This design was run with a modified .lib file in place of the original IHP SG13G2 PDK's. Gate delays, capacitances and power were changed (see the excerpt below), so these are not the results of the original IHP SG13G2. The PDK's .lef, .gds and wire RC files are unchanged.

### src/rtl/ntt_ctrl.sv
// Address/strobe sequencer for an in-place radix-2 forward NTT over N = 2**LOGN coefficients.
// Walks LOGN stages of N/2 butterflies and drains the PIPE_LAT-deep datapath between stages.
module ntt_ctrl #(
  parameter int LOGN     = 8,
  parameter int PIPE_LAT = 2
) (
  input  logic            clk,
  input  logic            rst,
  input  logic            start,
  output logic            busy,
  output logic            done,
  output logic            rd_en,
  output logic [LOGN-1:0] rd_addr_a,
  output logic [LOGN-1:0] rd_addr_b,
  output logic [LOGN-1:0] tf_addr,
  output logic            wr_en,
  output logic [LOGN-1:0] wr_addr_a,
  output logic [LOGN-1:0] wr_addr_b,
  output logic [2:0]      stage
);

  localparam int N  = 1 << LOGN;
  localparam int CW = LOGN - 1;
  localparam int DW = $clog2(PIPE_LAT + 1);
  localparam int SW = $clog2(LOGN);

  typedef enum logic [1:0] {IDLE, RUN, DRAIN, DONE} state_t;

  state_t          state, state_nxt;
  logic [CW-1:0]   cnt;
  logic [DW-1:0]   drain_cnt;
  logic [2:0]      stage_q;
  logic            last_c, last_drain, last_stage;

  logic [LOGN-1:0] c_ext, len, grp, offs, a_now, b_now, tf_now;
  logic [SW-1:0]   kshift;
  logic [LOGN-1:0] ra_q, rb_q, tf_q;

  logic            vld_pipe [PIPE_LAT];
  logic [LOGN-1:0] pa_pipe  [PIPE_LAT];
  logic [LOGN-1:0] pb_pipe  [PIPE_LAT];

  assign last_c     = &cnt;
  assign last_drain = (drain_cnt == DW'(PIPE_LAT - 1));
  assign last_stage = (stage_q == 3'(LOGN - 1));

  always_ff @(posedge clk or negedge rst) begin
    if (!rst) state <= IDLE;
    else      state <= state_nxt;
  end

  always_comb begin
    state_nxt = state;
    busy      = 1'b1;
    done      = 1'b0;
    rd_en     = 1'b0;
    unique case (state)
      IDLE: begin
        busy = 1'b0;
        if (start) state_nxt = RUN;
      end
      RUN: begin
        rd_en = 1'b1;
        if (last_c) state_nxt = DRAIN;
      end
      DRAIN: begin
        if (last_drain) state_nxt = last_stage ? DONE : RUN;
      end
      DONE: begin
        done      = 1'b1;
        state_nxt = IDLE;
      end
      default: state_nxt = IDLE;
    endcase
  end

  always_ff @(posedge clk or negedge rst) begin
    if (!rst) begin
      cnt       <= '0;
      drain_cnt <= '0;
      stage_q   <= '0;
    end else begin
      case (state)
        IDLE: if (start) begin
          cnt     <= '0;
          stage_q <= '0;
        end
        RUN: begin
          if (!last_c) cnt <= cnt + CW'(1);
          drain_cnt <= '0;
        end
        DRAIN: begin
          drain_cnt <= drain_cnt + DW'(1);
          if (last_drain && !last_stage) begin
            stage_q <= stage_q + 3'd1;
            cnt     <= '0;
          end
        end
        default: ;
      endcase
    end
  end

  // Butterfly c of stage s: insert a zero bit at position k = LOGN-1-s to get X, set it to get Y.
  always_comb begin
    c_ext  = {1'b0, cnt};
    kshift = SW'(LOGN - 1) - SW'(stage_q);
    len    = LOGN'(N >> 1) >> stage_q;
    grp    = c_ext >> kshift;
    offs   = c_ext & (len - LOGN'(1));
    a_now  = ((grp << kshift) << 1) | offs;
    b_now  = a_now | len;
    tf_now = (LOGN'(1) << stage_q) + grp;
  end

  always_ff @(posedge clk or negedge rst) begin
    if (!rst) begin
      ra_q <= '0;
      rb_q <= '0;
      tf_q <= '0;
    end else if (state == RUN) begin
      ra_q <= a_now;
      rb_q <= b_now;
      tf_q <= tf_now;
    end
  end

  assign rd_addr_a = (state == RUN) ? a_now  : ra_q;
  assign rd_addr_b = (state == RUN) ? b_now  : rb_q;
  assign tf_addr   = (state == RUN) ? tf_now : tf_q;
  assign stage     = stage_q;

  always_ff @(posedge clk or negedge rst) begin
    if (!rst) begin
      for (int i = 0; i < PIPE_LAT; i++) begin
        vld_pipe[i] <= 1'b0;
        pa_pipe[i]  <= '0;
        pb_pipe[i]  <= '0;
      end
    end else begin
      vld_pipe[0] <= rd_en;
      pa_pipe[0]  <= rd_addr_a;
      pb_pipe[0]  <= rd_addr_b;
      for (int i = 1; i < PIPE_LAT; i++) begin
        vld_pipe[i] <= vld_pipe[i-1];
        pa_pipe[i]  <= pa_pipe[i-1];
        pb_pipe[i]  <= pb_pipe[i-1];
      end
    end
  end

  assign wr_en     = vld_pipe[PIPE_LAT-1];
  assign wr_addr_a = pa_pipe[PIPE_LAT-1];
  assign wr_addr_b = pb_pipe[PIPE_LAT-1];

endmodule

### config.mk
export PLATFORM = ihp-sg13g2
export DESIGN_NAME = ntt_ctrl
export DESIGN_NICKNAME = d
export VERILOG_FILES = /design/src/rtl/ntt_ctrl.sv
export SDC_FILE = /design/constraint.sdc
export NUM_CORES = 1
export LEC_CHECK = 0
export BUFFER_PORTS_ARGS = -buffer_cell sg13g2_buf_2
export CORE_ASPECT_RATIO = 0.75
export CORE_MARGIN = 30
export CORE_UTILIZATION = 54
export CTS_CLUSTER_DIAMETER = 120
export DETAILED_ROUTE_END_ITERATION = 10
export GPL_TIMING_DRIVEN = 1
export LIB_FILES = /design/modified/sg13g2_stdcell_typ_1p20V_25C.lib
export PLACE_DENSITY = 0.79
export RECOVER_POWER = 100
export SYNTH_ARGS = -nofsm -noshare
export SYNTH_HDL_FRONTEND = slang
export SYNTH_SLANG_ARGS = --single-unit
### constraint.sdc
create_clock -name clk -period 1.3 [get_ports clk]
set_input_delay 0.26 -clock clk [delete_from_list [all_inputs] [get_ports clk]]
set_output_delay 0.26 -clock clk [all_outputs]
set_load 0.02 [all_outputs]
### ihp-sg13g2_excerpts/config.mk
# Some lines of ihp-sg13g2/config.mk
# A value set with ?= is a default, which the design's own settings replace.
export DONT_USE_CELLS += \
sg13g2_lgcp_1 \
sg13g2_sighold \
sg13g2_slgcp_1 \
sg13g2_dfrbp_2
export MIN_ROUTING_LAYER    ?= Metal2
export MAX_ROUTING_LAYER    ?= Metal5
### ihp-sg13g2_excerpts/tech.lef
# Some lines of ihp-sg13g2/lef/sg13g2_tech.lef
LAYER Metal2
  TYPE ROUTING ;
  DIRECTION VERTICAL ;
  PITCH 0.48 ;
  WIDTH 0.20 ;
END Metal2
LAYER Metal3
  TYPE ROUTING ;
  DIRECTION HORIZONTAL ;
  PITCH 0.42 ;
  WIDTH 0.20 ;
END Metal3
LAYER Metal4
  TYPE ROUTING ;
  DIRECTION VERTICAL ;
  PITCH 0.48 ;
  WIDTH 0.20 ;
END Metal4
LAYER Metal5
  TYPE ROUTING ;
  DIRECTION HORIZONTAL ;
  PITCH 0.42 ;
  WIDTH 0.20 ;
END Metal5
# Some lines of ihp-sg13g2/lef/sg13g2_stdcell.lef
SITE CoreSite
  CLASS CORE ;
  SIZE 0.48 BY 3.78 ;
END CoreSite
### ihp-sg13g2_excerpts/setRC.tcl
# Some lines of ihp-sg13g2/setRC.tcl
# Resistance in kohm and capacitance in pF, per um of wire. Final timing uses extracted values instead.
set_layer_rc -layer Metal2 -resistance 2.53519E-03 -capacitance 1.69121E-04
set_layer_rc -layer Metal3 -resistance 1.54329E-03 -capacitance 1.82832E-04
set_layer_rc -layer Metal4 -resistance 6.31424E-04 -capacitance 1.66454E-04
set_layer_rc -layer Metal5 -resistance 6.84051E-04 -capacitance 8.57431E-05
set_wire_rc -signal -resistance 2.07259E-03 -capacitance 1.73072E-04
set_wire_rc -clock -resistance 2.48603E-03 -capacitance 1.44812E-04
### ihp-sg13g2_excerpts/modified/cells.lib
/* modified .lib (not the original values) */
/* An excerpt, not the whole library; the values are the modified ones that the flow read. Cells:
   for some kinds of gate, the type with the most instances after synthesis (run 1). It also covers
   part of the worst setup path after layout (run 1). Delay tables are given for some arcs of that
   path, cut to the rows and columns near its slews and loads. Where several tables fit an arc's
   edges, the slowest sets its delay; tables that set no delay on this path are left out. Further
   tables are examples, with their first few index points only. Everything else is left out. */
/* /design/modified/sg13g2_stdcell_typ_1p20V_25C.lib (modified) */
library (sg13g2_stdcell_typ_1p20V_25C) {
  delay_model : table_lookup;
  capacitive_load_unit (1,pf);
  leakage_power_unit : "1pW";
  time_unit : "1ns";
  voltage_unit : "1V";
  input_threshold_pct_fall : 50;
  input_threshold_pct_rise : 50;
  nom_voltage : 1.2;
  output_threshold_pct_fall : 50;
  output_threshold_pct_rise : 50;
  slew_lower_threshold_pct_fall : 20;
  slew_lower_threshold_pct_rise : 20;
  slew_upper_threshold_pct_fall : 80;
  slew_upper_threshold_pct_rise : 80;
  power_lut_template (POWER_7x7ds1) {
    variable_1 : input_transition_time;
    variable_2 : total_output_net_capacitance;
  }
  lu_table_template (TIMING_DELAY_7x7ds1) {
    variable_1 : input_net_transition;
    variable_2 : total_output_net_capacitance;
  }
  power_lut_template (passive_POWER_7x1ds1) {
    variable_1 : input_transition_time;
  }
  cell (sg13g2_a21oi_1) {
    area : 9.072;
    cell_leakage_power : 64.1071;
    pin (Y) {
      direction : "output";
      function : "!((A1*A2)+B1)";
    }
    pin (A1) {
      direction : "input";
      capacitance : 0.00265225;
    }
    pin (A2) {
      direction : "input";
      capacitance : 0.00268355;
    }
    pin (B1) {
      direction : "input";
      capacitance : 0.0025329;
    }
  }
  cell (sg13g2_a221oi_1) {
    area : 14.5152;
    pin (Y) {
      direction : "output";
      function : "!((A1*A2)+(B1*B2)+C1)";
      timing () {
        related_pin : "A1";
        timing_sense : negative_unate;
        timing_type : combinational;
        when : "(A2 * B1 * !B2 * !C1)";
        cell_rise (TIMING_DELAY_7x7ds1) {
          index_1 ("0.0186, 0.0966, 0.174");
          index_2 ("0.001, 0.0234, 0.039");
          values ( \
            "0.160185, 0.461025, 0.667382", \
            "0.202706, 0.5067, 0.713569", \
            "0.232216, 0.54113, 0.748439" \
          );
        }
      }
    }
    pin (A1) {
      direction : "input";
      capacitance : 0.00261056;
    }
    pin (A2) {
      direction : "input";
      capacitance : 0.00264217;
    }
    pin (B1) {
      direction : "input";
      capacitance : 0.00257359;
    }
    pin (B2) {
      direction : "input";
      capacitance : 0.00265812;
    }
    pin (C1) {
      direction : "input";
      capacitance : 0.00251319;
    }
  }
  cell (sg13g2_and2_1) {
    area : 9.072;
    cell_leakage_power : 137.61;
    pin (X) {
      direction : "output";
      function : "(A*B)";
      timing () {
        related_pin : "A";
        timing_sense : positive_unate;
        timing_type : combinational;
        cell_rise (TIMING_DELAY_7x7ds1) {
          index_1 ("0.0186, 0.0966, 0.174");
          index_2 ("0.001, 0.0234");
          values ( \
            "0.0921535, 0.187764", \
            "0.136897, 0.233861", \
            "0.166259, 0.264371" \
          );
        }
      }
    }
    pin (A) {
      direction : "input";
      capacitance : 0.00226288;
    }
    pin (B) {
      direction : "input";
      capacitance : 0.00225715;
    }
  }
  cell (sg13g2_buf_1) {
    area : 7.2576;
    cell_leakage_power : 76.1187;
    pin (X) {
      direction : "output";
      function : "A";
      internal_power () {
        related_pin : "A";
        rise_power (POWER_7x7ds1) {
          index_1 ("0.0186, 0.0966");
          index_2 ("0.001, 0.0234");
          values ( \
            "0.00708588, 0.00759428", \
            "0.00674938, 0.0071661" \
          );
        }
      }
    }
    pin (A) {
      direction : "input";
      capacitance : 0.00205968;
    }
  }
  cell (sg13g2_buf_2) {
    area : 9.072;
    pin (X) {
      direction : "output";
      function : "A";
      timing () {
        related_pin : "A";
        timing_sense : positive_unate;
        timing_type : combinational;
        cell_fall (TIMING_DELAY_7x7ds1) {
          index_1 ("0.0186, 0.0966");
          index_2 ("0.001, 0.0468, 0.078");
          values ( \
            "0.0622687, 0.125019, 0.16086", \
            "0.0992753, 0.163352, 0.199279" \
          );
        }
      }
    }
    pin (A) {
      direction : "input";
      capacitance : 0.00238353;
    }
  }
  cell (sg13g2_dfrbpq_1) {
    area : 48.9888;
    cell_leakage_power : 398.202;
    pin (Q) {
      direction : "output";
      function : "IQ";
    }
    pin (CLK) {
      direction : "input";
      capacitance : 0.00207726;
      internal_power () {
        rise_power (passive_POWER_7x1ds1) {
          index_1 ("0.0186, 0.0966");
          values ( \
            "0.0161283, 0.0155643" \
          );
        }
      }
    }
    pin (D) {
      direction : "input";
      capacitance : 0.00106471;
    }
    pin (RESET_B) {
      direction : "input";
      capacitance : 0.00381499;
    }
    ff (IQ,IQN) {
      clear : "RESET_B'";
      clocked_on : "CLK";
      next_state : "D";
    }
  }
  cell (sg13g2_dfrbpq_2) {
    area : 50.8032;
    pin (Q) {
      direction : "output";
      function : "IQ";
      timing () {
        related_pin : "CLK";
        timing_sense : non_unate;
        timing_type : rising_edge;
        cell_rise (TIMING_DELAY_7x7ds1) {
          index_1 ("0.0186, 0.0966");
          index_2 ("0.001, 0.0468, 0.078");
          values ( \
            "0.159105, 0.227283, 0.268664", \
            "0.194777, 0.262946, 0.304295" \
          );
        }
      }
    }
    pin (CLK) {
      direction : "input";
      capacitance : 0.00208429;
    }
    pin (D) {
      direction : "input";
      capacitance : 0.00106746;
    }
    pin (RESET_B) {
      direction : "input";
      capacitance : 0.00384804;
    }
    ff (IQ,IQN) {
      clear : "RESET_B'";
      clocked_on : "CLK";
      next_state : "D";
    }
  }
  cell (sg13g2_inv_1) {
    area : 5.4432;
    cell_leakage_power : 38.432;
    pin (Y) {
      direction : "output";
      function : "!(A)";
      timing () {
        related_pin : "A";
        timing_sense : negative_unate;
        timing_type : combinational;
        cell_rise (TIMING_DELAY_7x7ds1) {
          index_1 ("0.0186, 0.0966");
          index_2 ("0.001, 0.0234, 0.039");
          values ( \
            "0.0283793, 0.117158, 0.176829", \
            "0.0549701, 0.175783, 0.237832" \
          );
        }
      }
    }
    pin (A) {
      direction : "input";
      capacitance : 0.0025807;
    }
  }
  cell (sg13g2_mux2_1) {
    area : 18.144;
    cell_leakage_power : 199.535;
    pin (X) {
      direction : "output";
      function : "(!S*A0)+(S*A1)";
      timing () {
        related_pin : "A0";
        timing_sense : positive_unate;
        timing_type : combinational;
        cell_fall (TIMING_DELAY_7x7ds1) {
          index_1 ("0.0186, 0.0966");
          index_2 ("0.001, 0.0234, 0.039");
          values ( \
            "0.159384, 0.28145, 0.342913", \
            "0.211204, 0.335059, 0.396828" \
          );
        }
      }
      timing () {
        related_pin : "S";
        timing_sense : negative_unate;
        timing_type : combinational;
        when : "(A0 * !A1)";
        cell_fall (TIMING_DELAY_7x7ds1) {
          index_1 ("0.0186, 0.0966");
          index_2 ("0.001, 0.0234");
          values ( \
            "0.227315, 0.335682", \
            "0.282067, 0.390315" \
          );
        }
      }
    }
    pin (A0) {
      direction : "input";
      capacitance : 0.00225225;
    }
    pin (A1) {
      direction : "input";
      capacitance : 0.00233653;
    }
    pin (S) {
      direction : "input";
      capacitance : 0.00409075;
    }
  }
  cell (sg13g2_nand2_1) {
    area : 7.2576;
    cell_leakage_power : 40.6228;
    pin (Y) {
      direction : "output";
      function : "!(A*B)";
      timing () {
        related_pin : "A";
        timing_sense : negative_unate;
        timing_type : combinational;
        cell_rise (TIMING_DELAY_7x7ds1) {
          index_1 ("0.0186, 0.0966, 0.174");
          index_2 ("0.001, 0.0234, 0.039");
          values ( \
            "0.0263529, 0.100758, 0.150911", \
            "0.0506985, 0.150235, 0.202178", \
            "0.062848, 0.189437, 0.247583" \
          );
        }
      }
    }
    pin (A) {
      direction : "input";
      capacitance : 0.00300137;
    }
    pin (B) {
      direction : "input";
      capacitance : 0.00309724;
    }
  }
  cell (sg13g2_nor2_1) {
    area : 7.2576;
    cell_leakage_power : 77.1189;
    pin (Y) {
      direction : "output";
      function : "!(A+B)";
      timing () {
        related_pin : "A";
        timing_sense : negative_unate;
        timing_type : combinational;
        cell_rise (TIMING_DELAY_7x7ds1) {
          index_1 ("0.0186, 0.0966");
          index_2 ("0.001, 0.0234");
          values ( \
            "0.0377531, 0.155625", \
            "0.0590495, 0.183636" \
          );
        }
      }
    }
    pin (A) {
      direction : "input";
      capacitance : 0.00246295;
    }
    pin (B) {
      direction : "input";
      capacitance : 0.00236444;
    }
  }
  cell (sg13g2_o21ai_1) {
    area : 9.072;
    cell_leakage_power : 87.3816;
    pin (Y) {
      direction : "output";
      function : "!((A1+A2)*B1)";
      timing () {
        related_pin : "A1";
        timing_sense : negative_unate;
        timing_type : combinational;
        cell_fall (TIMING_DELAY_7x7ds1) {
          index_1 ("0.174, 0.3294");
          index_2 ("0.001, 0.0234");
          values ( \
            "0.105167, 0.241369", \
            "0.13042, 0.297822" \
          );
        }
      }
      internal_power () {
        related_pin : "B1";
        rise_power (POWER_7x7ds1) {
          index_1 ("0.0186, 0.0966, 0.174");
          index_2 ("0.001, 0.0234");
          values ( \
            "0.00220946, 0.00287948", \
            "0.00200937, 0.00257155", \
            "0.00220282, 0.00238282" \
          );
        }
      }
    }
    pin (A1) {
      direction : "input";
      capacitance : 0.00340527;
    }
    pin (A2) {
      direction : "input";
      capacitance : 0.00337401;
    }
    pin (B1) {
      direction : "input";
      capacitance : 0.00324173;
    }
  }
  cell (sg13g2_or3_1) {
    area : 12.7008;
    cell_leakage_power : 68.2769;
    pin (X) {
      direction : "output";
      function : "(A+B+C)";
      timing () {
        related_pin : "A";
        timing_sense : positive_unate;
        timing_type : combinational;
        cell_rise (TIMING_DELAY_7x7ds1) {
          index_1 ("0.0186, 0.0966");
          index_2 ("0.001, 0.0234");
          values ( \
            "0.0742399, 0.152027", \
            "0.121258, 0.199499" \
          );
        }
      }
    }
    pin (A) {
      direction : "input";
      capacitance : 0.00210133;
    }
    pin (B) {
      direction : "input";
      capacitance : 0.00204738;
    }
    pin (C) {
      direction : "input";
      capacitance : 0.00194649;
    }
  }
  cell (sg13g2_xor2_1) {
    area : 14.5152;
    cell_leakage_power : 97.953;
    pin (X) {
      direction : "output";
      function : "(A^B)";
      timing () {
        related_pin : "A";
        timing_sense : non_unate;
        timing_type : combinational;
        cell_rise (TIMING_DELAY_7x7ds1) {
          index_1 ("0.0186, 0.0966, 0.174");
          index_2 ("0.001, 0.0234, 0.039");
          values ( \
            "0.0675351, 0.219267, 0.323188", \
            "0.100441, 0.257332, 0.361591", \
            "0.120577, 0.289374, 0.394506" \
          );
        }
      }
    }
    pin (A) {
      direction : "input";
      capacitance : 0.00448131;
    }
    pin (B) {
      direction : "input";
      capacitance : 0.00400578;
    }
  }
}
Results with the modified .lib:
# [The excerpt's cells in the synthesized netlist (run 1)]
[synth_cell_usage] lib_cell="dfrbpq_1" count=56 area_um2=2743.4
[synth_cell_usage] lib_cell="o21ai_1" count=34 area_um2=308.4
[synth_cell_usage] lib_cell="buf_1" count=28 area_um2=203.2
[synth_cell_usage] lib_cell="nand2_1" count=24 area_um2=174.2
[synth_cell_usage] lib_cell="inv_1" count=20 area_um2=108.9
[synth_cell_usage] lib_cell="a21oi_1" count=12 area_um2=108.9
[synth_cell_usage] lib_cell="nor2_1" count=10 area_um2=72.6
[synth_cell_usage] lib_cell="mux2_1" count=9 area_um2=163.3
[synth_cell_usage] lib_cell="and2_1" count=4 area_um2=36.3
[synth_cell_usage] lib_cell="a221oi_1" count=3 area_um2=43.5
[synth_cell_usage] lib_cell="buf_2" count=2 area_um2=18.1
[synth_cell_usage] lib_cell="xor2_1" count=1 area_um2=14.5
[synth_cell_usage] lib_cell="or3_1" count=1 area_um2=12.7
[synth_cell_usage] lib_cell="types not in the excerpt (16)" count=69 area_um2=810.7
[synth_cell_usage] lib_cell="all cells" count=273 area_um2=4818.7

# [Cell delays on the worst setup path of the routed design (run 1)]
# Loads are pin plus wire capacitance. Wire resistance can move a delay away from a plain table lookup.
[layout_launch] path_type="register to output" launch_clk_at_ns=0.2296
[layout_arcs] lib_cell="dfrbpq_2" pins="CLK to Q" edges="rise to rise" input_wire_delay_ns=0.0000 input_slew_ns=0.0441 load_cap_pF=0.0092 cell_delay_ns=0.1830 out_arrival_ns=0.4126
[layout_arcs] lib_cell="mux2_1" pins="S to X" edges="rise to fall" input_wire_delay_ns=0.0001 input_slew_ns=0.0317 load_cap_pF=0.0047 cell_delay_ns=0.2545 out_arrival_ns=0.6672
[layout_arcs] lib_cell="mux2_1" pins="A0 to X" edges="fall to fall" input_wire_delay_ns=0.0001 input_slew_ns=0.0646 load_cap_pF=0.0070 cell_delay_ns=0.2230 out_arrival_ns=0.8904
[layout_arcs] lib_cell="a221oi_1" pins="A1 to Y" edges="fall to rise" input_wire_delay_ns=0.0001 input_slew_ns=0.0748 load_cap_pF=0.0065 cell_delay_ns=0.2657 out_arrival_ns=1.1562
[layout_arcs] lib_cell="o21ai_1" pins="A1 to Y" edges="rise to fall" input_wire_delay_ns=0.0001 input_slew_ns=0.2204 load_cap_pF=0.0071 cell_delay_ns=0.1524 out_arrival_ns=1.3086
[layout_arcs] lib_cell="buf_2" pins="A to X" edges="fall to fall" input_wire_delay_ns=0.0001 input_slew_ns=0.0946 load_cap_pF=0.0240 cell_delay_ns=0.1302 out_arrival_ns=1.4389
[layout_capture] t_arrival_ns=1.4393 required_ns=1.0400 slack_ns=-0.3993

Results with the modified .lib:
==> results.md, run 1 <==
- Status: complete, but fails checks
- Violations in the final reports: negative setup slack
- DRC Markers: 0
- Initial antenna violation count: 0
- Critical path class: reg2out
- Synth top area share: 0.569
- Clock slew at reported path FFs: 0.05 ns
- Core box area: 8610 um^2
- All-Layer GR Usage: 0.0553
- Setup violators final: 33
- Syn Nets: 276
- Fin util: 0.701
- TNS Setup: -7.57 ns
- Die Width: 169 um
- Vias in the first global route: 2278
- Design area: 6040 um^2
- Hold depth: 0
- PnR worst setup slack: -0.399 ns
- Initial Utilization: 0.560
- Synth area leader: dfrbpq_1
- Post-synth top flop: dfrbpq_1
- Yosys cell types: 29
- Sinks on Clock Net: 56
- HPWL after DPL: 7660 um
- Tap cell count: 0
- PD cells: 652 nW/um^2
- First-pass GRT wire length: 14800 um
- FF-to-FF path depth: 10
- CP Data Required Time: 1.04 ns
- Hold path startpoint: vld_pipe[1]$_DFF_PN0_
- Max-slew violation count: 0
- Max Freq: 588 MHz
- Detailed-route via count: 2402
- WHS Endpoint: wr_en$_DFF_PN0_
- CP arrival: 1.44 ns
- CTS Hold Buffers Added: 0
- Vias per cell: 6.10
- Antenna Cells: 0
- Gpl congestion: 0.517
- Worst-Margin Slew: 0.225 ns
- Largest net degree at the start of global routing: 9
- Gr ovfl total: 0
- Pleak: 0.128 uW
- Row count: 21
- Number of port buffers: 49
- Clk Latency, worst-skew pair: 0.24 ns
- Detailed Routing Iterations Pass 1: 4
- Number of max-cap violations: 0
- Most common cell in the netlist: dfrbpq_1
- NumNets Final: 392
- RR Startpoint: stage[2]$_DFFE_PN0P_
- Period utilization: 1.31
- Ys Warns: 1
- CTS tree: done
- Final non-filler cell total: 394
- P&R area growth vs syn: 25.3%
- Unrepaired setup endpoints after global routing: yes
- Fin. Hold Viols: 0
- Power Total: 3930 uW
- Final min period: 1.70 ns
- Flop and latch count out of synthesis: 56
- Worst Setup End Kind: output pin
- Num CTS Buffers: 9
- Fraction of layout cells with a size suffix above 1: 0.223
- H-tree depth: 3
- Antenna-violating nets left: 0
- Worst reg2reg path endpoint: stage[0]$_DFFE_PN0P_
- Post-Syn Area per Cell: 17.7 um^2
- CTS root buffer: buf_4
- Max-fanout violation count: 0
- Crit path from: stage[2]$_DFFE_PN0P_
- Largest fanout on the critical path: 2
- Startpoint types: flop
- Final wirelength: 10500 um
- Reg2Reg Setup Slack: -0.10 ns
- Max IR drop VDD: 0.00578 V
- Worst rel slew slack: 0.910
- 1st-iter DRT viols: 168
- Placed cell count: 356
- Die area: 24000 um^2
- Routed WL per cell: 26.8 um
- Post-synthesis sequential area ratio: 0.569
- Largest cells by area after synthesis: dfrbpq_1, o21ai_1, buf_1
- # IOs: 50
- Synth cell count leaders: dfrbpq_1, o21ai_1, buf_1
- Largest buffer count on any clock path: 2
- Die Ht: 142 um
- Syn Std Cell Area: 4820 um^2
- Worst Skew: 0.00829 ns
- Placed cell areas: 5470 um^2
- Worst Hold Class: reg2reg
- Syn Inst Count: 273
## logic make-up after synthesis
| kind of cell | count (synthesis) | synth area share |
|---|---|---|
| AND/OR/NAND/NOR | 85 | 0.155 |
| AO/OA/AOI/OAI | 65 | 0.134 |
| flip-flops | 56 | 0.569 |
| buffers and inverters | 56 | 0.0971 |
| multiplexers | 10 | 0.0418 |
| XOR/XNOR | 1 | 0.00301 |
## per-stage QoR
stage	setup WS [ns]	hold slack, ns
final	-0.399	0.188
after detailed placement	-0.157	0.176
after floorplan	-0.0675	0.173
after global placement	-0.0910	0.175
after global routing	-0.524	0.195
after CTS	-0.422	0.188
## cell usage in the layout (no fill, tap or decap), drive strengths merged
cell type	instances
nand3b	3
nand3	14
a21oi	12
a22oi	10
a221oi	3
buf	156
nand2	24
nand2b	11
and3	1
or2	1
or3	1
dfrbpq	56
nand4	7
and4	1
mux4	1
nor3	4
xor2	1
a21o	6
nor2b	4
nor2	10
and2	4
o21ai	34
mux2	9
inv	21
## worst max-delay path, cell delays in order, from the launching register on
cell,delay [ns]
dfrbpq_2,0.18
mux2_1,0.25
mux2_1,0.22
a221oi_1,0.27
o21ai_1,0.15
buf_2,0.13
## flip-flops by register name (all words and copies together), names as in the netlist, 2 cells and up
signal / count
wr_addr_a: 8
wr_addr_b: 8
state: 2
stage: 3
tf_q: 8
ra_q: 8
drain_cnt: 2
cnt: 7
rb_q: 8
## worst max path at each step
stage | endpoint | slack (ns)
3_5_place_dp | tf_addr[2] | -0.16
4_1_cts | tf_addr[2] | -0.42
5_1_grt | tf_addr[2] | -0.52
6_report | tf_addr[2] | -0.40
2_1_floorplan | tf_addr[2] | -0.07
3_3_place_gp | tf_addr[2] | -0.09
## per-layer routing
metal,wire (um),global-route usage,vias to the layer above
Metal3,4460,0.0879,93
Metal4,456,0,0
Metal5,0,0,-
Metal2,5630,0.139,1104
Metal1,-,-,1205
## timing repair
item,in CTS,in global routing
setup buffers,10,14
resized for setup,35,21
pin swaps,18,26
setup endpoints to repair,30,34
## report_power, final
part           switching [uW]  total [uW]  internal (uW)
clock network             306         696            390
registers                   0        3210           3210
logic                    20.8        28.9           7.98
total                     327        3930           3610
## area by class of cell
type,count,area (um^2)
sequential,56,2750
fill,393,2570
multi-input combinational,161,1660
timing repair buffer,140,1310
clock buffer,16,181
inverter,21,129
No activity file was read; power rests on OpenSTA's default activity.
==> run 2, diff against run 1 <==
--- a/config.mk
+++ b/config.mk
@@ -8,12 +8,11 @@
 export BUFFER_PORTS_ARGS = -buffer_cell sg13g2_buf_2
 export CORE_ASPECT_RATIO = 0.75
 export CORE_MARGIN = 30
-export CORE_UTILIZATION = 54
+export CORE_UTILIZATION = 40
 export CTS_CLUSTER_DIAMETER = 120
 export DETAILED_ROUTE_END_ITERATION = 10
 export GPL_TIMING_DRIVEN = 1
 export LIB_FILES = /design/modified/sg13g2_stdcell_typ_1p20V_25C.lib
-export PLACE_DENSITY = 0.79
 export RECOVER_POWER = 100
 export SYNTH_ARGS = -nofsm -noshare
 export SYNTH_HDL_FRONTEND = slang
==> constraint.sdc (replaced) <==
create_clock -name clk -period 2.2 [get_ports clk]
set_input_delay 0.44 -clock clk [delete_from_list [all_inputs] [get_ports clk]]
set_output_delay 0.44 -clock clk [all_outputs]
set_load 0.02 [all_outputs]
Results with the modified .lib:
==> results.md, run 2 (same netlist as run 1, synthesis figures left out) <==
- Vias per cell: 6.09 (-0.11%)
- CP max stage cell: dfrbpq_1
- PD cells: 434 nW/um^2 (-33%)
- Die Width: 187 um (+10%)
- Max Freq: 490 MHz
- CTS root buffer: buf_4
- Sinks on Clock Net: 56 (unchanged)
- Multi-input gate area: 1610 um^2 (-3.3%)
- Worst-Margin Slew: 0.320 ns (+0.0948 ns)
- Antenna-violating nets left: 0 (unchanged)
- Fillers: 731 (+86%)
- Startpoint types: flop
- Detailed-route via count: 2034 (-15%)
- Status: complete, no violations
- Most common cell on crit path: buf_1
- Worst Hold Class: reg2reg
- Clock share of power: 0.160 (-0.017)
- Core box area: 11900 um^2 (+39%)
- Setup repair bufs after CTS: 0 (-10)
- Number of max-cap violations: 0 (unchanged)
- Most frequent cells in the layout: buf_1, dfrbpq_1, o21ai_1
- Switching share of power: 0.0839 (+0.000816)
- Sw Pwr: 191 uW (-42%)
- Initial Utilization: 0.404 (-0.156)
- Largest buffer count on any clock path: 2 (unchanged)
- Flop pwr share: 0.832 (+0.016)
- Worst Setup End Kind: output pin
- Vias in the first global route: 2205 (-3.2%)
- Fin. Hold Viols: 0 (unchanged)
- CTS tree: done
- Seq. cell area: 2740 um^2 (-0.33%)
- Pleak: 0.260 uW (+100%)
- HPWL after DPL: 7550 um (-1.4%)
- Setup violators final: 0 (-100%)
- Unrepaired setup endpoints after global routing: no
- TNS Setup: 0 ns (+7.57 ns)
- Largest fanout on the critical path: 7 (+5)
- Final wirelength: 9380 um (-11%)
- Max stage delay on crit path: 0.23 ns (-0.04 ns)
- P&R area growth vs syn: 8.85%
- Fraction of layout cells with a size suffix above 1: 0.0569 (-0.166)
- CTS Hold Buffers Added: 0 (unchanged)
- Gr ovfl total: 0 (unchanged)
- Die area: 29000 um^2 (+21%)
- Internal Power: 2090 uW (-42%)
- Commonest non-fill, non-tap cell in the layout: buf_1
- Max-slew violation count: 0 (unchanged)
- Design area: 5250 um^2 (-13%)
- # IOs: 50 (unchanged)
- Reg2Reg Setup Slack: 0.47 ns (+0.57 ns)
- NumNets Final: 339 (-14%)
- Largest net degree at the start of global routing: 9 (unchanged)
- Row count: 25 (+19%)
- Initial antenna violation count: 0 (unchanged)
- H-tree depth: 3 (unchanged)
- DRC Markers: 0 (unchanged)
- Period utilization: 0.928
- Tap cell count: 0 (unchanged)
- Antenna Cells: 0 (unchanged)
- 1st-iter DRT viols: 69 (-59%)
- Critical path class: reg2out
- CP Data Required Time: 1.76 ns (+0.72 ns)
- Final min period: 2.04 ns
- Placed cell count: 325 (-8.7%)
- Worst Skew: 0.00708 ns (-0.00121 ns)
- Max-fanout violation count: 0 (unchanged)
- Max IR drop VDD: 0.00668 V (+16%)
- Number of port buffers: 49 (unchanged)
- Routed WL per cell: 28.1 um (+4.9%)
- Fin util: 0.440 (-0.262)
- Final non-filler cell total: 334 (-15%)
- Gpl congestion: 0.514 (-0.62%)
- Clock slew at reported path FFs: 0.05 ns (about the same)
- Clk Latency, worst-skew pair: 0.23 ns (about the same)
- Detailed Routing Iterations Pass 1: 4 (unchanged)
- All-Layer GR Usage: 0.0449 (-0.0104)
- Combinational power share: 0.008 (about the same)
- Num CTS Buffers: 9 (unchanged)
- Die Ht: 155 um (+9.3%)
- Placed cell areas: 5190 um^2 (-5.1%)
- Worst rel slew slack: 0.872 (-0.0378)
- CP arrival: 1.60 ns (+0.16 ns)
- Worst path cell trace: buf_1 > buf_1 > buf_1 > nand2b_1 > nand3_1 > nand4_1 > nand3_1 > buf_2
- First-pass GRT wire length: 14400 um (-3.0%)
- Power Total: 2280 uW (-42%)
[run 2: changes by cell type in the layout (fill, tap and decap cells not counted), sizes merged]
cell and delta:
buf -60
[run 2: worst paths after layout]
kind	startpoint	to	depth (start not counted)
max in group asynchronous	rst	wr_addr_a[4]$_DFF_PN0_	3
worst min-delay path	vld_pipe[1]$_DFF_PN0_	wr_en$_DFF_PN0_	0
worst min register to register	vld_pipe[1]$_DFF_PN0_	wr_en$_DFF_PN0_	0
worst max-delay path	stage[1]$_DFFE_PN0P_	tf_addr[0]	8
worst max register to register	stage[0]$_DFFE_PN0P_	cnt[5]$_DFFE_PN0P_	6
min in group asynchronous	rst	ra_q[1]$_DFF_PN0_	1
[run 2: layout make-up]
cell class	count	area share
sequential	56	0.523
multi-input combinational	161	0.306
timing repair buffer	87	0.123
clock buffer	9	0.0249
inverter	21	0.0221
[run 2: routing by layer]
layer,up-vias,GRT usage,wire (um)
Metal5,-,0,0
Metal4,0,0,201
Metal2,904,0.0980,4620
Metal3,41,0.0828,4560
Metal1,1089,-,-
[run 2: power groups by stage]
| stage | Combinational [uW] | Clock (uW) | Sequential [uW] |
|---|---|---|---|
| 2_1_floorplan | 1.37 | 0 | 1920 |
| 5_1_grt | 19.4 | 410 | 1890 |
| 3_5_place_dp | 17.8 | 0 | 1920 |
| 6_report | 17.1 | 365 | 1900 |
| 3_3_place_gp | 17.0 | 0 | 1920 |
| 4_1_cts | 17.8 | 378 | 1890 |
[run 2: metrics by stage]
stage	hold WS, ns	setup slack, ns
floorplan	0.173	0.580
global placement	0.173	0.426
detailed placement	0.177	0.377
CTS	0.187	0.105
global route	0.191	0.00794
finish	0.184	0.158
[run 2: worst max-delay path: cells and delay by family (launching register included)]
kind	cells	cell delay, ns
buffers and inverters	4	0.66
DFF	1	0.23
and+or+nand+nor	4	0.48
[run 2: timing repair]
action / in CTS / in global routing
hold endpoints to repair: 0 / 0
gates resized for setup: 0 / 1
setup endpoints to repair: 0 / 1
==> run 3, diff against run 2 <==
--- a/config.mk
+++ b/config.mk
@@ -6,6 +6,8 @@
 export NUM_CORES = 1
 export LEC_CHECK = 0
 export BUFFER_PORTS_ARGS = -buffer_cell sg13g2_buf_2
+export CELL_PAD_IN_SITES_DETAIL_PLACEMENT = 0
+export CELL_PAD_IN_SITES_GLOBAL_PLACEMENT = 1
 export CORE_ASPECT_RATIO = 0.75
 export CORE_MARGIN = 30
 export CORE_UTILIZATION = 40
@@ -13,6 +15,7 @@
 export DETAILED_ROUTE_END_ITERATION = 10
 export GPL_TIMING_DRIVEN = 1
 export LIB_FILES = /design/modified/sg13g2_stdcell_typ_1p20V_25C.lib
+export PLACE_DENSITY_LB_ADDON = 0.1
 export RECOVER_POWER = 100
 export SYNTH_ARGS = -nofsm -noshare
 export SYNTH_HDL_FRONTEND = slang
Results with the modified .lib:
==> results.md, run 3 (same netlist as run 1, synthesis figures left out) <==
- Place WS: 0.459 ns (+0.0816 ns)
- Worst Setup End Kind: output pin
- Row count: 25 (unchanged)
- CTS tree: done
- Clock slew at reported path FFs: 0.05 ns (about the same)
- Max-slew violation count: 0 (unchanged)
- Clk Latency, worst-skew pair: 0.24 ns (about the same)
- Worst Hold Class: reg2reg
- Largest net degree at the start of global routing: 9 (unchanged)
- Final wirelength: 9590 um (+2.3%)
- Unrepaired setup endpoints after global routing: no
- Routed WL per cell: 28.5 um (+1.7%)
- 1st-iter DRT viols: 86 (+25%)
- Status: complete, no violations
- PnR worst setup slack: 0.226 ns (+0.0677 ns)
- Power Total: 2280 uW (+0.11%)
- # IOs: 50 (unchanged)
- Setup repair bufs after CTS: 0 (unchanged)
- Most frequent cells in the layout: buf_1, dfrbpq_1, o21ai_1
- Pleak: 0.258 uW (-0.69%)
- NumNets Final: 341 (+0.59%)
- Period utilization: 0.897 (-0.0308)
- Fraction of layout cells with a size suffix above 1: 0.0327 (-0.0241)
- Largest buffer count on any clock path: 2 (unchanged)
- Startpoint types: flop
- DRC Markers: 0 (unchanged)
- Die Width: 187 um (unchanged)
- Max-fanout violation count: 0 (unchanged)
- Die Ht: 155 um (unchanged)
- Initial Utilization: 0.404 (unchanged)
- CTS root buffer: buf_4
- Commonest non-fill, non-tap cell in the layout: buf_1
- Post-CTS Resized: 0 (unchanged)
- Fin. Hold Viols: 0 (unchanged)
- Antenna-violating nets left: 0 (unchanged)
- Max Freq: 506 MHz (+3.4%)
- CP Data Required Time: 1.76 ns (about the same)
- Die area: 29000 um^2 (unchanged)
- Most common cell on crit path: buf_1
- CP max stage cell: a22oi_1
- Sinks on Clock Net: 56 (unchanged)
- CTS Hold Buffers Added: 0 (unchanged)
- H-tree depth: 3 (unchanged)
- First-pass GRT wire length: 14400 um (+0.25%)
- Max stage delay on crit path: 0.25 ns (+0.02 ns)
- Initial antenna violation count: 0 (unchanged)
- Vias in the first global route: 2147 (-2.6%)
- Gpl congestion: 0.497 (-3.4%)
- Final min period: 1.97 ns (-0.0677 ns)
- TNS Setup: 0 ns (unchanged)
- Setup violators final: 0 (unchanged)
- Detailed-route via count: 2048 (+0.69%)
- Number of max-cap violations: 0 (unchanged)
- P&R area growth vs syn: 8.85% (unchanged)
- CP arrival: 1.53 ns (-0.07 ns)
- Antenna Cells: 0 (unchanged)
- Tap cell count: 0 (unchanged)
- Hold depth: 0 (unchanged)
- Vias per cell: 6.10 (about the same)
- All-Layer GR Usage: 0.0453 (+0.000409)
- Worst rel slew slack: 0.882 (+0.0101)
- Num CTS Buffers: 9 (unchanged)
- Detailed Routing Iterations Pass 1: 4 (unchanged)
- Worst path cell trace: buf_1 > a21o_1 > a22oi_1 > o21ai_1 > mux2_1 > buf_1
- FF-to-FF path depth: 6 (unchanged)
- Critical path class: reg2out
- Core box area: 11900 um^2 (unchanged)
- Number of port buffers: 49 (unchanged)
- PD cells: 435 nW/um^2 (+0.11%)
- Worst Skew: 0.0104 ns (+0.00333 ns)
- Gr ovfl total: 0 (unchanged)
- Worst-Margin Slew: 0.295 ns (-0.0253 ns)
- Largest fanout on the critical path: 8 (+1)
- Max IR drop VDD: 0.00655 V (-2.0%)
- HPWL after DPL: 7690 um (+1.8%)
==> run 3: cell count changes in the layout (fill, tap and decap cells not counted) <==
| cell | previous run | this run |
|---|---|---|
| buf_1 | 78 | 87 |
| buf_2 | 9 | 2 |
| inv_1 | 20 | 21 |
| inv_2 | 1 | 0 |
==> run 3: routing by layer <==
metal | up-vias | GRT usage | routed length, um
Metal2 | 946 | 0.104 | 4900
Metal3 | 11 | 0.0799 | 4620
Metal4 | 0 | 0 | 65
Metal5 | - | 0 | 0
Metal1 | 1091 | - | -
==> run 3: per-stage QoR <==
step           hold WS [ns]  instances   util  cell area [um^2]
4_1_cts               0.189        336  0.447              5330
6_report              0.189        336  0.440              5250
3_5_place_dp          0.177        327  0.436              5200
3_3_place_gp          0.175        327  0.436              5200
5_1_grt               0.195        336  0.440              5250
2_1_floorplan         0.173        273      -              4820
==> run 3: area by class of cell <==
class | instances | area (um^2)
Sequential cell | 56 | 2740
Clock buffer | 9 | 131
Inverter | 21 | 114
Multi-Input combinational cell | 161 | 1610
Timing Repair Buffer | 89 | 650
Fill cell | 752 | 6680
==> run 3: final timing paths <==
kind	start	to	slack, ns
hold reg to reg	vld_pipe[1]$_DFF_PN0_	wr_en$_DFF_PN0_	0.19
hold / removal	vld_pipe[1]$_DFF_PN0_	wr_en$_DFF_PN0_	0.19
setup reg to reg	state[1]$_DFFE_PN0P_	cnt[5]$_DFFE_PN0P_	0.67
setup / recovery	stage[2]$_DFFE_PN0P_	rd_addr_b[5]	0.23
min in group asynchronous	rst	wr_addr_a[6]$_DFF_PN0_	0.61
max in group asynchronous	rst	tf_q[5]$_DFF_PN0_	1.28
==> run 3: worst max-delay path: cells and delay by family (launching register included) <==
| family | cells | cell delay [ns] |
|---|---|---|
| AO/OA/AOI/OAI | 3 | 0.58 |
| buffers and inverters | 2 | 0.29 |
| multiplexers | 1 | 0.23 |
| flip-flops | 1 | 0.20 |
==> run 3: where the power goes <==
part | total (uW) | switching (uW) | internal [uW]
clock network | 369 | 182 | 187
registers | 1900 | 0 | 1900
logic | 16.7 | 12.0 | 4.74
total | 2280 | 194 | 2090
